### config.mk
export PLATFORM = asap7
export DESIGN_NAME = spi_segment_master
export DESIGN_NICKNAME = d
export VERILOG_FILES = /design/src/rtl/spi_seg_pkg.sv /design/src/rtl/spi_seg_clkdiv.sv /design/src/rtl/spi_segment_master.sv
export SDC_FILE = /design/constraint.sdc
export NUM_CORES = 1
export LEC_CHECK = 0
export BUFFER_PORTS_ARGS = -buffer_cell BUFx2_ASAP7_75t_R
export CAP_MARGIN = 10
export CORE_MARGIN = 3
export CORE_UTILIZATION = 44
export CORNER = BC
export CTS_CLUSTER_DIAMETER = 15
export CTS_CLUSTER_SIZE = 28
export DETAILED_ROUTE_END_ITERATION = 8
export SYNTH_ARGS = -nofsm -noshare
export SYNTH_HDL_FRONTEND = slang
export SYNTH_SLANG_ARGS = --single-unit
### constraint.sdc
# times in ps, capacitances in fF
create_clock -name clk -period 286 [get_ports clk]
set_clock_uncertainty 5 [all_clocks]
set_input_delay 14.3 -clock clk [delete_from_list [all_inputs] [get_ports clk]]
set_output_delay 14.3 -clock clk [all_outputs]
set_load 1 [all_outputs]
### src/rtl/spi_seg_pkg.sv
// Shared definitions for the SPI segment-display master: FSM state
// encoding, default timing parameters and the frame length constant.
package spi_seg_pkg;

   typedef enum logic [2:0] {
      IDLE,
      SETUP,
      SHIFT,
      HOLD,
      GAP
   } state_e;

   localparam int DEF_CLK_DIV = 4;   // SCLK half-period in clk cycles
   localparam int DEF_CS_GAP  = 2;   // minimum cs_n-high cycles between frames
   localparam int FRAME_LEN   = 18;  // cs_n low time, in units of CLK_DIV

   // States during which the SCLK divider runs.
   function automatic logic div_active(input state_e s);
      return (s == SETUP) || (s == SHIFT) || (s == HOLD);
   endfunction

endpackage

### src/rtl/spi_seg_clkdiv.sv
// SCLK divider: while enabled, emits a one-cycle tick every CLK_DIV clk
// cycles, alternating between rise_tick and fall_tick (rise first).
// Counter and phase are cleared whenever the divider is disabled, so every
// frame starts from the same point.
module spi_seg_clkdiv
   import spi_seg_pkg::*;
#(
   parameter int CLK_DIV = DEF_CLK_DIV
) (
   input  logic clk,
   input  logic rst_n,
   input  logic en,
   output logic rise_tick,
   output logic fall_tick
);

   localparam logic [7:0] DIV_LAST = 8'(CLK_DIV - 1);

   logic [7:0] cnt_q, cnt_d;
   logic       phase_q, phase_d;
   logic       tick;

   // Next-state for the divider count and the rise/fall phase.
   always_comb begin
      // NOTE: every always_comb output gets a default first so no path can leave it unassigned and infer a latch.
      cnt_d   = '0;
      phase_d = 1'b0;
      tick    = en && (cnt_q == DIV_LAST);
      if (en) begin
         cnt_d   = tick ? 8'd0 : cnt_q + 8'd1;
         phase_d = tick ? ~phase_q : phase_q;
      end
   end

   // Divider state registers.
   always_ff @(posedge clk or negedge rst_n) begin
      if (!rst_n) begin
         cnt_q   <= '0;
         phase_q <= 1'b0;
      end else begin
         // NOTE: sequential state uses non-blocking assignment so all flops update together from pre-edge values.
         cnt_q   <= cnt_d;
         phase_q <= phase_d;
      end
   end

   assign rise_tick = tick && !phase_q;
   assign fall_tick = tick &&  phase_q;

endmodule

### src/rtl/spi_segment_master.sv
// SPI mode-0 master that sends one byte per frame to a segment-display
// controller. Frame: SETUP (CLK_DIV), 8 SCLK periods, HOLD (CLK_DIV), then
// CS_GAP cycles with cs_n high before returning to IDLE.
// Optional readback is enabled by defining SPI_SEG_READBACK_EN; without it
// miso is ignored and rx_data/rx_valid are held at zero.
module spi_segment_master
   import spi_seg_pkg::*;
#(
   parameter int CLK_DIV = DEF_CLK_DIV,
   parameter int CS_GAP  = DEF_CS_GAP
) (
   input  logic       clk,
   input  logic       rst_n,
   input  logic [7:0] tx_data,
   input  logic       tx_valid,
   output logic       tx_ready,
   output logic       busy,
   output logic       sclk,
   output logic       mosi,
   output logic       cs_n,
   input  logic       miso,
   output logic [7:0] rx_data,
   output logic       rx_valid
);

   localparam logic [7:0] GAP_LAST = 8'(CS_GAP - 1);

   state_e     state_q, state_d;
   logic [6:0] rem_q, rem_d;          // bits still to send after the current one
   logic [2:0] bit_cnt_q, bit_cnt_d;  // falling edges seen so far
   logic       last_bit_q, last_bit_d;
   logic [7:0] gap_cnt_q, gap_cnt_d;
   logic       sclk_q, sclk_d;
   logic       mosi_q, mosi_d;
   logic       cs_n_q, cs_n_d;
   logic       tx_ready_q, tx_ready_d;
   logic       busy_q, busy_d;
   logic       rise_tick, fall_tick;

   spi_seg_clkdiv #(
      .CLK_DIV (CLK_DIV)
   ) u_clkdiv (
      .clk       (clk),
      .rst_n     (rst_n),
      .en        (div_active(state_q)),
      .rise_tick (rise_tick),
      .fall_tick (fall_tick)
   );

   // Frame sequencing: next state and next values of all registered outputs.
   always_comb begin
      state_d    = state_q;
      rem_d      = rem_q;
      bit_cnt_d  = bit_cnt_q;
      last_bit_d = last_bit_q;
      gap_cnt_d  = gap_cnt_q;
      sclk_d     = sclk_q;
      mosi_d     = mosi_q;
      cs_n_d     = cs_n_q;
      tx_ready_d = tx_ready_q;
      busy_d     = busy_q;
      unique case (state_q)
         IDLE: begin
            if (tx_valid && tx_ready_q) begin
               state_d    = SETUP;
               rem_d      = tx_data[6:0];
               mosi_d     = tx_data[7];
               cs_n_d     = 1'b0;
               sclk_d     = 1'b0;
               bit_cnt_d  = '0;
               last_bit_d = 1'b0;
               tx_ready_d = 1'b0;
               busy_d     = 1'b1;
            end
         end
         SETUP: begin
            if (rise_tick) begin
               state_d = SHIFT;
               sclk_d  = 1'b1;
            end
         end
         SHIFT: begin
            if (fall_tick) begin
               sclk_d = 1'b0;
               if (bit_cnt_q == 3'd7) begin
                  // Eighth falling edge: bit 0 stays on mosi through HOLD.
                  last_bit_d = 1'b1;
               end else begin
                  bit_cnt_d = bit_cnt_q + 3'd1;
                  mosi_d    = rem_q[6];
                  rem_d     = {rem_q[5:0], 1'b0};
               end
            end else if (rise_tick) begin
               if (last_bit_q) begin
                  state_d = HOLD;
               end else begin
                  sclk_d = 1'b1;
               end
            end
         end
         HOLD: begin
            if (fall_tick) begin
               state_d   = GAP;
               cs_n_d    = 1'b1;
               mosi_d    = 1'b0;
               gap_cnt_d = '0;
            end
         end
         GAP: begin
            if (gap_cnt_q == GAP_LAST) begin
               state_d    = IDLE;
               tx_ready_d = 1'b1;
               busy_d     = 1'b0;
            end else begin
               gap_cnt_d = gap_cnt_q + 8'd1;
            end
         end
         default: state_d = IDLE;
      endcase
   end

   // FSM and output registers; reset aborts any frame immediately.
   always_ff @(posedge clk or negedge rst_n) begin
      if (!rst_n) begin
         // NOTE: the shift and count registers are reset too, so an aborted frame leaves nothing behind.
         state_q    <= IDLE;
         rem_q      <= '0;
         bit_cnt_q  <= '0;
         last_bit_q <= 1'b0;
         gap_cnt_q  <= '0;
         sclk_q     <= 1'b0;
         mosi_q     <= 1'b0;
         cs_n_q     <= 1'b1;
         tx_ready_q <= 1'b1;
         busy_q     <= 1'b0;
      end else begin
         state_q    <= state_d;
         rem_q      <= rem_d;
         bit_cnt_q  <= bit_cnt_d;
         last_bit_q <= last_bit_d;
         gap_cnt_q  <= gap_cnt_d;
         sclk_q     <= sclk_d;
         mosi_q     <= mosi_d;
         cs_n_q     <= cs_n_d;
         tx_ready_q <= tx_ready_d;
         busy_q     <= busy_d;
      end
   end

   assign sclk     = sclk_q;
   assign mosi     = mosi_q;
   assign cs_n     = cs_n_q;
   assign tx_ready = tx_ready_q;
   assign busy     = busy_q;

`ifdef SPI_SEG_READBACK_EN
   logic [7:0] rx_shift_q, rx_shift_d;
   logic [7:0] rx_data_q, rx_data_d;
   logic       rx_valid_q, rx_valid_d;

   // Sample miso on each SCLK rise; publish the byte as cs_n rises.
   always_comb begin
      rx_shift_d = rx_shift_q;
      rx_data_d  = rx_data_q;
      rx_valid_d = 1'b0;
      if (sclk_d && !sclk_q) begin
         rx_shift_d = {rx_shift_q[6:0], miso};
      end
      if (cs_n_d && !cs_n_q) begin
         rx_data_d  = rx_shift_q;
         rx_valid_d = 1'b1;
      end
   end

   // Readback registers.
   always_ff @(posedge clk or negedge rst_n) begin
      if (!rst_n) begin
         rx_shift_q <= '0;
         rx_data_q  <= '0;
         rx_valid_q <= 1'b0;
      end else begin
         rx_shift_q <= rx_shift_d;
         rx_data_q  <= rx_data_d;
         rx_valid_q <= rx_valid_d;
      end
   end

   assign rx_data  = rx_data_q;
   assign rx_valid = rx_valid_q;
`else
   logic unused_miso;
   assign unused_miso = miso;
   assign rx_data     = 8'h00;
   assign rx_valid    = 1'b0;
`endif

endmodule

== Yosys cells after proc, flatten, opt, wreduce, memory -nomap -nowiden ==
Index checks and enable logic that the tools add are counted.
Storage, ports and cells
  flip-flop bits (word level): 36
  input port bits: 12
  output and inout port bits: 14
Cells by class
  eq/ne operators: 21
  add/sub/neg operators: 3
  bitwise gates (word level): 1
  multiplexer cells: 44
  reductions and logical operators: 22
Operators by type and width (count)
  $mux W8: 4
  $mux W3: 10
  $ne A2 B2 Y1 const B: 11
  $mux W7: 3
  $mux W1: 17
  $add A8 B1 Y8 const B: 2
  $pmux W8 S2: 1
  $pmux W3 S5: 1
  $pmux W7 S2: 1
  $reduce_and A5 Y1: 2
  $reduce_and A3 Y1: 3
  $eq A8 B1 Y1 const B: 1
  $eq A8 B2 Y1 const B: 1
  $pmux W1 S2: 4
  $reduce_and A4 Y1: 2
  $reduce_bool A2 Y1: 4
  $reduce_and A7 Y1: 1
  $eq A3 B2 Y1 const B: 2
  $eq A3 B3 Y1 const B: 2
  $ne A3 B3 Y1 const B: 2
  $pmux W1 S3: 2
  $pmux W3 S2: 1
  $reduce_bool A3 Y1: 2
  $logic_and A1 B1 Y1: 4
  other kinds (7): 8

== Depth between registers and ports, before layout ==
Gate-level depths: netlist of the first run.
  depth after elaboration: 8
  depth in mapped cells: 8
  mapped depth without buffers: 6

== Hierarchy ==
Synthesis of the first run repeated with hierarchy kept, for this count alone.
Unflattened totals
  cell total of the unflattened synthesis: 220
  area total of the unflattened synthesis: 31.012 sq um
Modules (own cells, without submodules)
  spi_segment_master: times used 1, cells each 177, area each 24.174 sq um
  spi_seg_clkdiv: times used 1, cells each 43, area each 6.838 sq um

== Worst setup path before layout of the first run ==
OpenSTA, ideal clock, no wires.
  path kind: register -> register
  start point: register state_q[1]
  end point: register bit_cnt_q[2]
  stages on the path, launching flop included: 8
  setup time: 15.3 ps
  arrival: 195.2 ps
  slack: 70.5 ps
  buffers on the path: 1
  cell sequence: DFFASRHQNx1 -> BUFx2 -> AND3x1 -> OAI21x1 -> AND3x1 -> NAND2x2 -> OR5x1 -> OAI21x1
Between the ends
  longest elaborated chain between the ends: 7
  elaborated cells on any way between the ends: 14
  those cells by class: 6 x eq/ne; 1 x mux; 7 x reduce/logical
RTL lines
  start, declared: line spi_segment_master.sv:28  | state_e state_q, state_d;
  start signal, assigned: line spi_segment_master.sv:137  | state_q <= state_d;
  $eq A3 B1 Y1 or $eq A3 B2 Y1 (tied branches): line spi_seg_pkg.sv:19, spi_segment_master.sv:62
  $logic_or A1 B1 Y1 (2 in a row): line spi_seg_pkg.sv:19  | return (s == SETUP) || (s == SHIFT) || (s == HOLD);
  $logic_and A1 B1 Y1: line spi_seg_clkdiv.sv:28  | tick = en && (cnt_q == DIV_LAST);
  $logic_and A1 B1 Y1: line spi_seg_clkdiv.sv:48  | assign fall_tick = tick && phase_q;
  $ne A2 B2 Y1 (no line)
  $reduce_and A4 Y1 (no line)
  end signal, assigned: line spi_segment_master.sv:139  | bit_cnt_q <= bit_cnt_d;
  end, declared: line spi_segment_master.sv:30  | logic [2:0] bit_cnt_q, bit_cnt_d;
Parallel ways exist; a longest one is shown, timed or not.
A chain may end at the register's enable or synchronous reset.

== Final worst setup path of the first run ==
  start point: register u_clkdiv.cnt_q[3]
  end point: register bit_cnt_q[2]
Between the ends
  longest elaborated chain between the ends: 5
RTL lines
  start, declared: line spi_seg_clkdiv.sv:19  | logic [7:0] cnt_q, cnt_d;
  start signal, assigned: line spi_seg_clkdiv.sv:42  | cnt_q <= cnt_d;
  $eq A8 B2 Y1: line spi_seg_clkdiv.sv:28
  $logic_and A1 B1 Y1: line spi_seg_clkdiv.sv:28
  $logic_and A1 B1 Y1: line spi_seg_clkdiv.sv:48
  $ne A2 B2 Y1 (no line)
  $reduce_and A4 Y1 (no line)
Every way passes these cells.

==> impl_metrics.csv, run 1 <==
group,metric,value,unit
outcome,status,"complete, but fails checks",
outcome,violations,"hold timing",
job,maxCapViolCount,0,
setup_path,slowest_delay,53,ps
logic_synthesis,ys_ff_latch,36,
setup_path,crit_arrival,259,ps
routing,antenna_left,0,
logic_synthesis,synth_seq_area_share,44.8,%
timing,maxClockFrequency,4.17,GHz
routing,vias,2048,
clock_network,ctsHoldBuffers,8,
setup_path,ff2ff_path_depth,6,
power_and_ir_drop,power.switching,0.346,mW
clock_network,cts_tree,"done",
routing,drt-total-wl,556,um
logic_synthesis,synthesis.area,30.5,um2
placement,place_congestion,0.503,
timing,fin_ws,46.4,ps
clock_network,cts_buffers,5,
timing,setup_violations,0,
timing,relSlewSlack,62.4,%
clock_network,clkSinkCount,36,
routing,drcViolationCount,0,
setup_path,cp_max_fo,10,
timing,worst_slew_pin_slew,120,ps
timing,finalCritPeriodShare,83.8,%
setup_path,cp.depth,6,
cells_and_area,final_cells,335,
setup_path,path_buf_inv,0,
setup_path,cp_slowest_cell,"DFFASRHQNx1",
logic_synthesis,synth_compound_area_share,18.9,%
logic_synthesis,syn_area_per_cell,0.141,um2
setup_path,path_cells,"AND4x1, AND4x1, AO21x1, NAND2x2, OR5x1, OAI21x1",
die,die_area,205,um2
setup_path,crit_family,"simple AND/OR/NAND/NOR gates",
clock_network,cts-root-buf,"BUFx2",
setup_path,path_class,"reg -> reg",
timing,drv_slew,0,
timing,fin_setup_tns,0,ps
setup_path,worstPathRequired,305,ps
clock_network,cts_setup_buffers,0,
setup_path,start_kind,"flop",
timing,period_minus_slack,240,ps
die,ios,26,
routing,drtIter0Drc,58,
logic_synthesis,yosysUniqueCellTypes,33,
routing,drt_first_pass_iters,4,
placement,dp.cells,319,
global_route,grt.overflow.total,0,
logic_synthesis,synth-adder-area-share,0,%
clock_network,insertion_delay,38,ps
logic_synthesis,yosysWarnings,1,
die,die_y,14.3,um
power_and_ir_drop,power.internal,0.519,mW
timing,hold_viol,1,
timing,holdWs,-0.309,ps
routing,via_per_inst,6.11,
global_route,grt_max_degree,37,
logic_synthesis,synth_xor_xnor_area_share,2.10,%
clock_network,cts_max_path_buffers,2,
hold_path,worstHoldPathType,"in -> async",
die,initial_core_util,47.1,%
placement,dpl-instance-area,34.1,um2
global_route,grt_pass1_wl,899,um
global_route,grt_util_all_layers,3.31,%
clock_network,h-tree-depth,2,
power_and_ir_drop,vdd_drop_max,4820,uV
logic_synthesis,synthCells,216,
cells_and_area,fin_util,54.9,%
setup_path,crit_path_end_kind,"flop",
timing,rsz0062_at_grt,"false",
placement,hpwl,422,um
logic_synthesis,yosys.area_share.simple,26.4,%
cells_and_area,syn2layout_area_growth,16.5,%
cells_and_area,antenna_cells,0,
power_and_ir_drop,p_sw_share,40.0,%
power_and_ir_drop,pwr-share-comb,49.9,%
power_and_ir_drop,p_leak,17.3,nW
cells_and_area,nFillCells,371,
placement,portBuffers,15,
power_and_ir_drop,power.density,24400,nW/um2
logic_synthesis,synth_comb_area_leader,"simple AND/OR/NAND/NOR gates",
cells_and_area,final_nets,289,
die,core,64.7,um2
cells_and_area,final_cell_mix,"DFFASRHQNx1, TIEHIx1, BUFx2",
routing,wire_per_inst,1.66,um
clock_network,ctsResizeCount,0,
cells_and_area,final_cell_area,35.5,um2
cells_and_area,drive_above_1_share,27.4,%
die,die_w,14.3,um
global_route,grt_pass1_vias,1868,
power_and_ir_drop,p_seq_share,36.8,%
clock_network,path_clk_slew,24,ps
placement,dp_slack,51.4,ps
setup_path,crit_top_cell,"AND4x1",
die,rows,29,
power_and_ir_drop,clkPwrFrac,13.3,%
==> cell usage after synthesis <==
cell	instances	area, um2
OR3x4	1	0.131
DFFASRHQNx1	36	13.6
TIEHIx1	1	0.0437
BUFx3	3	0.262
AOI21x1	11	1.28
OAI22x1	2	0.292
AO21x1	13	1.14
OA21x2	8	0.816
OA211x2	7	0.816
NAND2x2	3	0.437
OR2x4	2	0.233
BUFx6f	1	0.146
TIELOx1	1	0.0437
AND5x2	1	0.292
OR3x1	7	0.612
OAI21x1	9	1.05
OR4x1	6	0.612
AND5x1	1	0.117
OR3x2	1	0.102
AO32x1	2	0.233
INVx1	23	1.01
AND2x2	9	0.787
NAND2x1	16	1.40
OR2x2	5	0.437
XNOR2x2	1	0.160
AND3x1	13	1.14
OR5x1	3	0.350
NOR3x1	1	0.160
AO33x2	1	0.146
XOR2x2	3	0.481
BUFx2	12	0.875
NOR2x1	6	0.525
AND4x1	7	0.714
==> per-layer routing <==
metal  track usage, %  wire, um
M6                  0         0
M4               1.74        56
M2               8.09       243
M7                  0         0
M3               4.95       219
M5               1.63        36
==> power by group through the flow <==
stage	clock network (mW)	registers [mW]	logic (mW)
floorplan	0	0.314	0.388
global placement	0	0.325	0.428
detailed placement	0	0.325	0.430
CTS	0.117	0.320	0.433
global route	0.122	0.325	0.457
finish	0.115	0.319	0.432
==> sequential cells by signal (all words and copies together), names as in the netlist <==
name / flops
tx_ready: 1
last_bit_q: 1
sclk: 1
cs_n: 1
state_q: 3
bit_cnt_q: 3
mosi: 1
gap_cnt_q: 8
u_clkdiv.phase_q: 1
rem_q: 7
busy: 1
u_clkdiv.cnt_q: 8
==> area by class of cell <==
cell class | count | area [um2] | share of cell area [%]
flip-flops and latches | 36 | 13.6 | 38.4
multi-input cells | 139 | 14.5 | 40.7
well taps | 58 | 1.69 | 4.76
inverters | 23 | 1.01 | 2.83
repair buffers | 27 | 2.01 | 5.67
clock buffers | 7 | 0.714 | 2.01
tie cells | 45 | 1.97 | 5.54
==> through the flow <==
| step | hold slack (ps) | power, mW |
|---|---|---|
| 2_1_floorplan | -16.5 | 0.701 |
| 3_3_place_gp | 32.8 | 0.753 |
| 3_5_place_dp | 32.9 | 0.755 |
| 4_1_cts | 0.513 | 0.871 |
| 5_1_grt | 1.88 | 0.905 |
| 6_report | -0.309 | 0.865 |
==> final timing paths <==
kind	from	to	slack [ps]
setup / recovery	u_clkdiv.cnt_q[3]	bit_cnt_q[2]	46
hold / removal	rst_n	u_clkdiv.cnt_q[5]	-0.3
setup reg to reg	u_clkdiv.cnt_q[3]	bit_cnt_q[2]	46
hold reg to reg	rem_q[1]	rem_q[1]	34
max in group asynchronous	rst_n	tx_ready	223
min in group clk	tx_data[7]	mosi	4
==> kinds of logic after synthesis <==
kind of cell | after synthesis
xor gates and xnor gates | 4
and+or+nand+nor | 82
AOI/OAI and AO/OA | 53
buffers and inverters | 39
other | 2
DFF | 36
(Power assumes the default switching activity.)
==> run 2, diff against run 1 <==
clock period = 250 ps   (was 286 ps; I/O delays follow)
==> run 2 against run 1 <==
  * The flow now finishes without violations
  * Design area grew 2.7%
  * Global-route usage grew 0.059 points
  * Via count rose by 0.63%
  * Critical endpoint is now bit_cnt_q[1]
  * Maximum frequency grew 2.0%
  * Sequential share of layout area down 1.0 points
  * Non-clock buffer count is 8 higher
  * Core utilization rose by 1.5 points
  * Critical path type unchanged
==> impl_metrics.csv, run 2 (same netlist as run 1, synthesis figures left out) <==
group,metric,value,unit
power_and_ir_drop,p_sw_share,38.7,%
power_and_ir_drop,vdd_drop_max,7250,uV
cells_and_area,syn2layout_area_growth,19.6,%
clock_network,cts_max_path_buffers,2,
routing,m4RoutedLength,55,um
die,core,64.7,um2
cells_and_area,final_cell_mix,"DFFASRHQNx1, TIEHIx1, BUFx2",
job,maxCapViolCount,0,
timing,hold_viol,0,
cells_and_area,fin_util,56.4,%
global_route,grt_pass1_wl,923,um
clock_network,cts-root-buf,"BUFx2",
cells_and_area,final_cell_area,36.5,um2
outcome,status,"complete, no violations",
die,die_area,205,um2
clock_network,clkSinkCount,36,
placement,hpwl,442,um
hold_path,worstHoldPathType,"in -> reg",
timing,finalCritPeriodShare,93.9,%
timing,period_minus_slack,235,ps
routing,drt_first_pass_iters,4,
timing,fin_setup_tns,0,ps
setup_path,slowest_delay,53,ps
power_and_ir_drop,pwr-share-comb,48.7,%
clock_network,cts_tree,"done",
power_and_ir_drop,p_seq_share,35.0,%
routing,top_layer,"M5",
setup_path,path_class,"reg -> reg",
setup_path,start_kind,"flop",
placement,dp.cells,325,
setup_path,crit_path_end_kind,"flop",
global_route,grt_util_all_layers,3.37,%
setup_path,crit_top_cell,"AND4x1",
power_and_ir_drop,clkPwrFrac,16.3,%
die,initial_core_util,47.1,%
routing,drcViolationCount,0,
setup_path,path_cells,"AND4x1, AND4x1, AO21x1, AND2x2, AND4x1, AO21x1",
routing,m3WireLength,230,um
die,die_y,14.3,um
die,ios,26,
clock_network,insertion_delay,39,ps
cells_and_area,nFillCells,380,
routing,wire_per_inst,1.65,um
cells_and_area,drive_above_1_share,29.7,%
placement,place_congestion,0.506,
global_route,grt_max_degree,33,
timing,setup_violations,0,
timing,worst_slew_pin_slew,105,ps
global_route,grt_pass1_vias,1934,
setup_path,cp_max_fo,10,
die,die_w,14.3,um
power_and_ir_drop,power.internal,0.641,mW
setup_path,crit_family,"simple AND/OR/NAND/NOR gates",
routing,vias,2061,
routing,antenna_left,0,
clock_network,path_clk_slew,25,ps
setup_path,crit_arrival,256,ps
power_and_ir_drop,p_leak,18.5,nW
timing,relSlewSlack,67.1,%
placement,dpl-instance-area,34.7,um2
clock_network,ctsResizeCount,0,
timing,holdWs,2.06,ps
setup_path,path_buf_inv,0,
power_and_ir_drop,power.density,28700,nW/um2
routing,wl_m2,247,um
timing,maxClockFrequency,4.26,GHz
routing,drtIter0Drc,44,
routing,drt-total-wl,566,um
timing,drv_slew,0,
global_route,grt.overflow.total,0,
setup_path,worstPathRequired,271,ps
cells_and_area,final_cells,344,
placement,portBuffers,15,
die,rows,29,
cells_and_area,final_nets,297,
timing,rsz0062_at_grt,"false",
cells_and_area,reg_top3,"gap_cnt_q: 8 flops, u_clkdiv.cnt_q: 8 flops, rem_q: 7 flops",
routing,via_per_inst,5.99,
clock_network,h-tree-depth,2,
power_and_ir_drop,power.switching,0.404,mW
setup_path,cp_slowest_cell,"DFFASRHQNx1",
clock_network,cts_buffers,5,
cells_and_area,antenna_cells,0,
## run 2: worst paths after layout
kind,start,endpoint,slack [ps],depth (start not counted)
min in group asynchronous,rst_n,u_clkdiv.cnt_q[0],7,3
min,tx_data[7],mosi,2,4
max in group asynchronous,rst_n,u_clkdiv.cnt_q[7],178,4
max,u_clkdiv.cnt_q[4],bit_cnt_q[1],15,6
min reg2reg,rem_q[4],rem_q[4],34,1
max reg2reg,u_clkdiv.cnt_q[4],bit_cnt_q[1],15,6
## run 2: through the flow
step	power (mW)	setup WS, ps
finish	1.04	15.2
global route	1.09	8.92
global placement	0.873	21.2
detailed placement	0.877	20.1
floorplan	0.802	34.5
CTS	1.05	15.5
## run 2: tightest hold or removal path: stages
cell	delay (ps)
BUFx2	11
OA21x2	11
AO21x1	12
AO21x1	13
## run 2: power groups by stage
stage                     sequential (mW)  combinational [mW]  clock, mW
final                               0.366               0.508      0.171
after global routing                0.372               0.535      0.181
after CTS                           0.366               0.510      0.174
after detailed placement            0.373               0.504          0
after global placement              0.372               0.501          0
after floorplan                     0.359               0.443          0
## run 2: final cells by class
cell class	count	area [um2]	share of cell area, %
multi-input cells	139	14.5	39.7
flip-flops and latches	36	13.6	37.4
repair buffers	35	2.68	7.36
tie cells	45	1.97	5.40
well taps	58	1.69	4.64
clock buffers	8	1.01	2.76
inverters	23	1.01	2.76
## run 2: per-layer routing
layer	GRT usage, %	vias to the layer above
M7	0	-
M6	0	0
M5	1.54	0
M4	1.84	17
M3	5.53	95
M2	7.73	1117
M1	-	832
## run 2: what timing repair did
action                                  CTS  global route
hold endpoints to repair                 41             0
hold buffers                             11             0
endpoints found under the setup margin    0             0
setup buffers                             0             0
==> run 3, diff against run 2 <==
REMOVE_ABC_BUFFERS = 1   (was unset)
==> run 3 against run 2 <==
  * Final cell count up 1.2%
  * Core utilization down 0.18 points
  * Clock-buffer cell count down 3
  * First-iteration DRC count down 2.3%
==> impl_metrics.csv, run 3 (same netlist as run 1, synthesis figures left out) <==
group,metric,value,unit
clock_network,path_clk_slew,25,ps
routing,via_per_inst,6.12,
clock_network,cts-root-buf,"BUFx2",
timing,drv_slew,0,
global_route,grt_pass1_wl,999,um
die,rows,29,
die,ios,26,
timing,relSlewSlack,70.0,%
setup_path,crit_arrival,254,ps
setup_path,worstPathRequired,272,ps
power_and_ir_drop,p_leak,18.2,nW
cells_and_area,reg_top3,"gap_cnt_q: 8 flops, u_clkdiv.cnt_q: 8 flops, rem_q: 7 flops",
clock_network,insertion_delay,40,ps
power_and_ir_drop,vdd_drop_max,5490,uV
timing,maxClockFrequency,4.30,GHz
clock_network,cts_tree,"done",
cells_and_area,final_cell_area,36.3,um2
clock_network,clkSinkCount,36,
timing,finalCritPeriodShare,93.1,%
timing,fin_setup_tns,0,ps
clock_network,cts_max_path_buffers,2,
cells_and_area,final_cells,348,
timing,setup_violations,0,
die,die_y,14.3,um
timing,period_minus_slack,233,ps
clock_network,cts_setup_buffers,0,
routing,drcViolationCount,0,
cells_and_area,final_nets,301,
cells_and_area,multi_input_area,14.5,um2
routing,wire_per_inst,1.70,um
cells_and_area,regArea,13.6,um2
placement,dp_slack,21.7,ps
cells_and_area,nFillCells,364,
timing,rsz0062_at_grt,"false",
setup_path,path_class,"reg -> reg",
die,die_w,14.3,um
global_route,grt_util_all_layers,3.62,%
routing,antenna_left,0,
clock_network,cts_buffers,5,
global_route,grt_pass1_vias,2053,
power_and_ir_drop,p_total,0.990,mW
timing,worst_slew_pin_slew,96.0,ps
placement,dpl-instance-area,34.7,um2
setup_path,start_kind,"flop",
cells_and_area,fin_util,56.2,%
setup_path,cp_max_fo,9,
global_route,grt.overflow.total,0,
timing,holdWs,3.06,ps
clock_network,ctsHoldBuffers,14,
routing,vias,2130,
die,core,64.7,um2
global_route,grt_max_degree,23,
clock_network,ctsResizeCount,0,
power_and_ir_drop,power.density,27200,nW/um2
setup_path,crit_path_end_kind,"flop",
clock_network,h-tree-depth,2,
cells_and_area,syn2layout_area_growth,19.2,%
routing,drt-total-wl,593,um
timing,hold_viol,0,
cells_and_area,final_cell_mix,"DFFASRHQNx1, TIEHIx1, BUFx2",
cells_and_area,drive_above_1_share,30.7,%
routing,drt_first_pass_iters,2,
placement,portBuffers,15,
routing,drtIter0Drc,43,
placement,place_congestion,0.523,
die,die_area,205,um2
placement,dp.cells,326,
timing,fin_ws,17.3,ps
outcome,status,"complete, no violations",
placement,hpwl,442,um
die,initial_core_util,47.1,%
hold_path,worstHoldPathType,"in -> reg",
cells_and_area,antenna_cells,0,
job,maxCapViolCount,0,
==> run 3: final timing paths <==
check	start	end	slack (ps)	cells after the start
max	state_q[0]	bit_cnt_q[1]	17	6
min	tx_valid	tx_ready	3	3
max reg2reg	state_q[0]	bit_cnt_q[1]	17	6
min reg2reg	rem_q[2]	rem_q[2]	34	1
max in group asynchronous	rst_n	state_q[0]	193	5
min in group asynchronous	rst_n	tx_ready	12	5
==> run 3: metal layers <==
metal | vias to the layer above | wire length [um] | GRT usage, %
M1 | 840 | - | -
M6 | 0 | 0 | 0
M4 | 18 | 40 | 1.48
M2 | 1196 | 245 | 8.01
M5 | 0 | 19 | 1.12
M3 | 76 | 288 | 6.97
M7 | - | 0 | 0
==> run 3: critical path, stage by stage, from the launching register on <==
cell and delay, ps:
DFFASRHQNx1 67, NAND2x2 25, AND3x1 34, AO21x1 26, AND2x2 25, AND4x1 23
AO21x1 12
==> run 3: area by class of cell <==
| class | count | share of cell area, % |
|---|---|---|
| multi-input cells | 139 | 39.8 |
| flip-flops and latches | 36 | 37.5 |
| repair buffers | 39 | 8.22 |
| tie cells | 45 | 5.42 |
| well taps | 58 | 4.65 |
| inverters | 23 | 2.77 |
| clock buffers | 5 | 1.00 |
| clock inverters | 3 | 0.602 |
==> run 3: report_power, final <==
group	switching (mW)	total (mW)	internal, mW
Clock	0.0789	0.113	0.0338
Combinational	0.251	0.505	0.254
Sequential	0.0836	0.373	0.290
Total	0.413	0.990	0.577
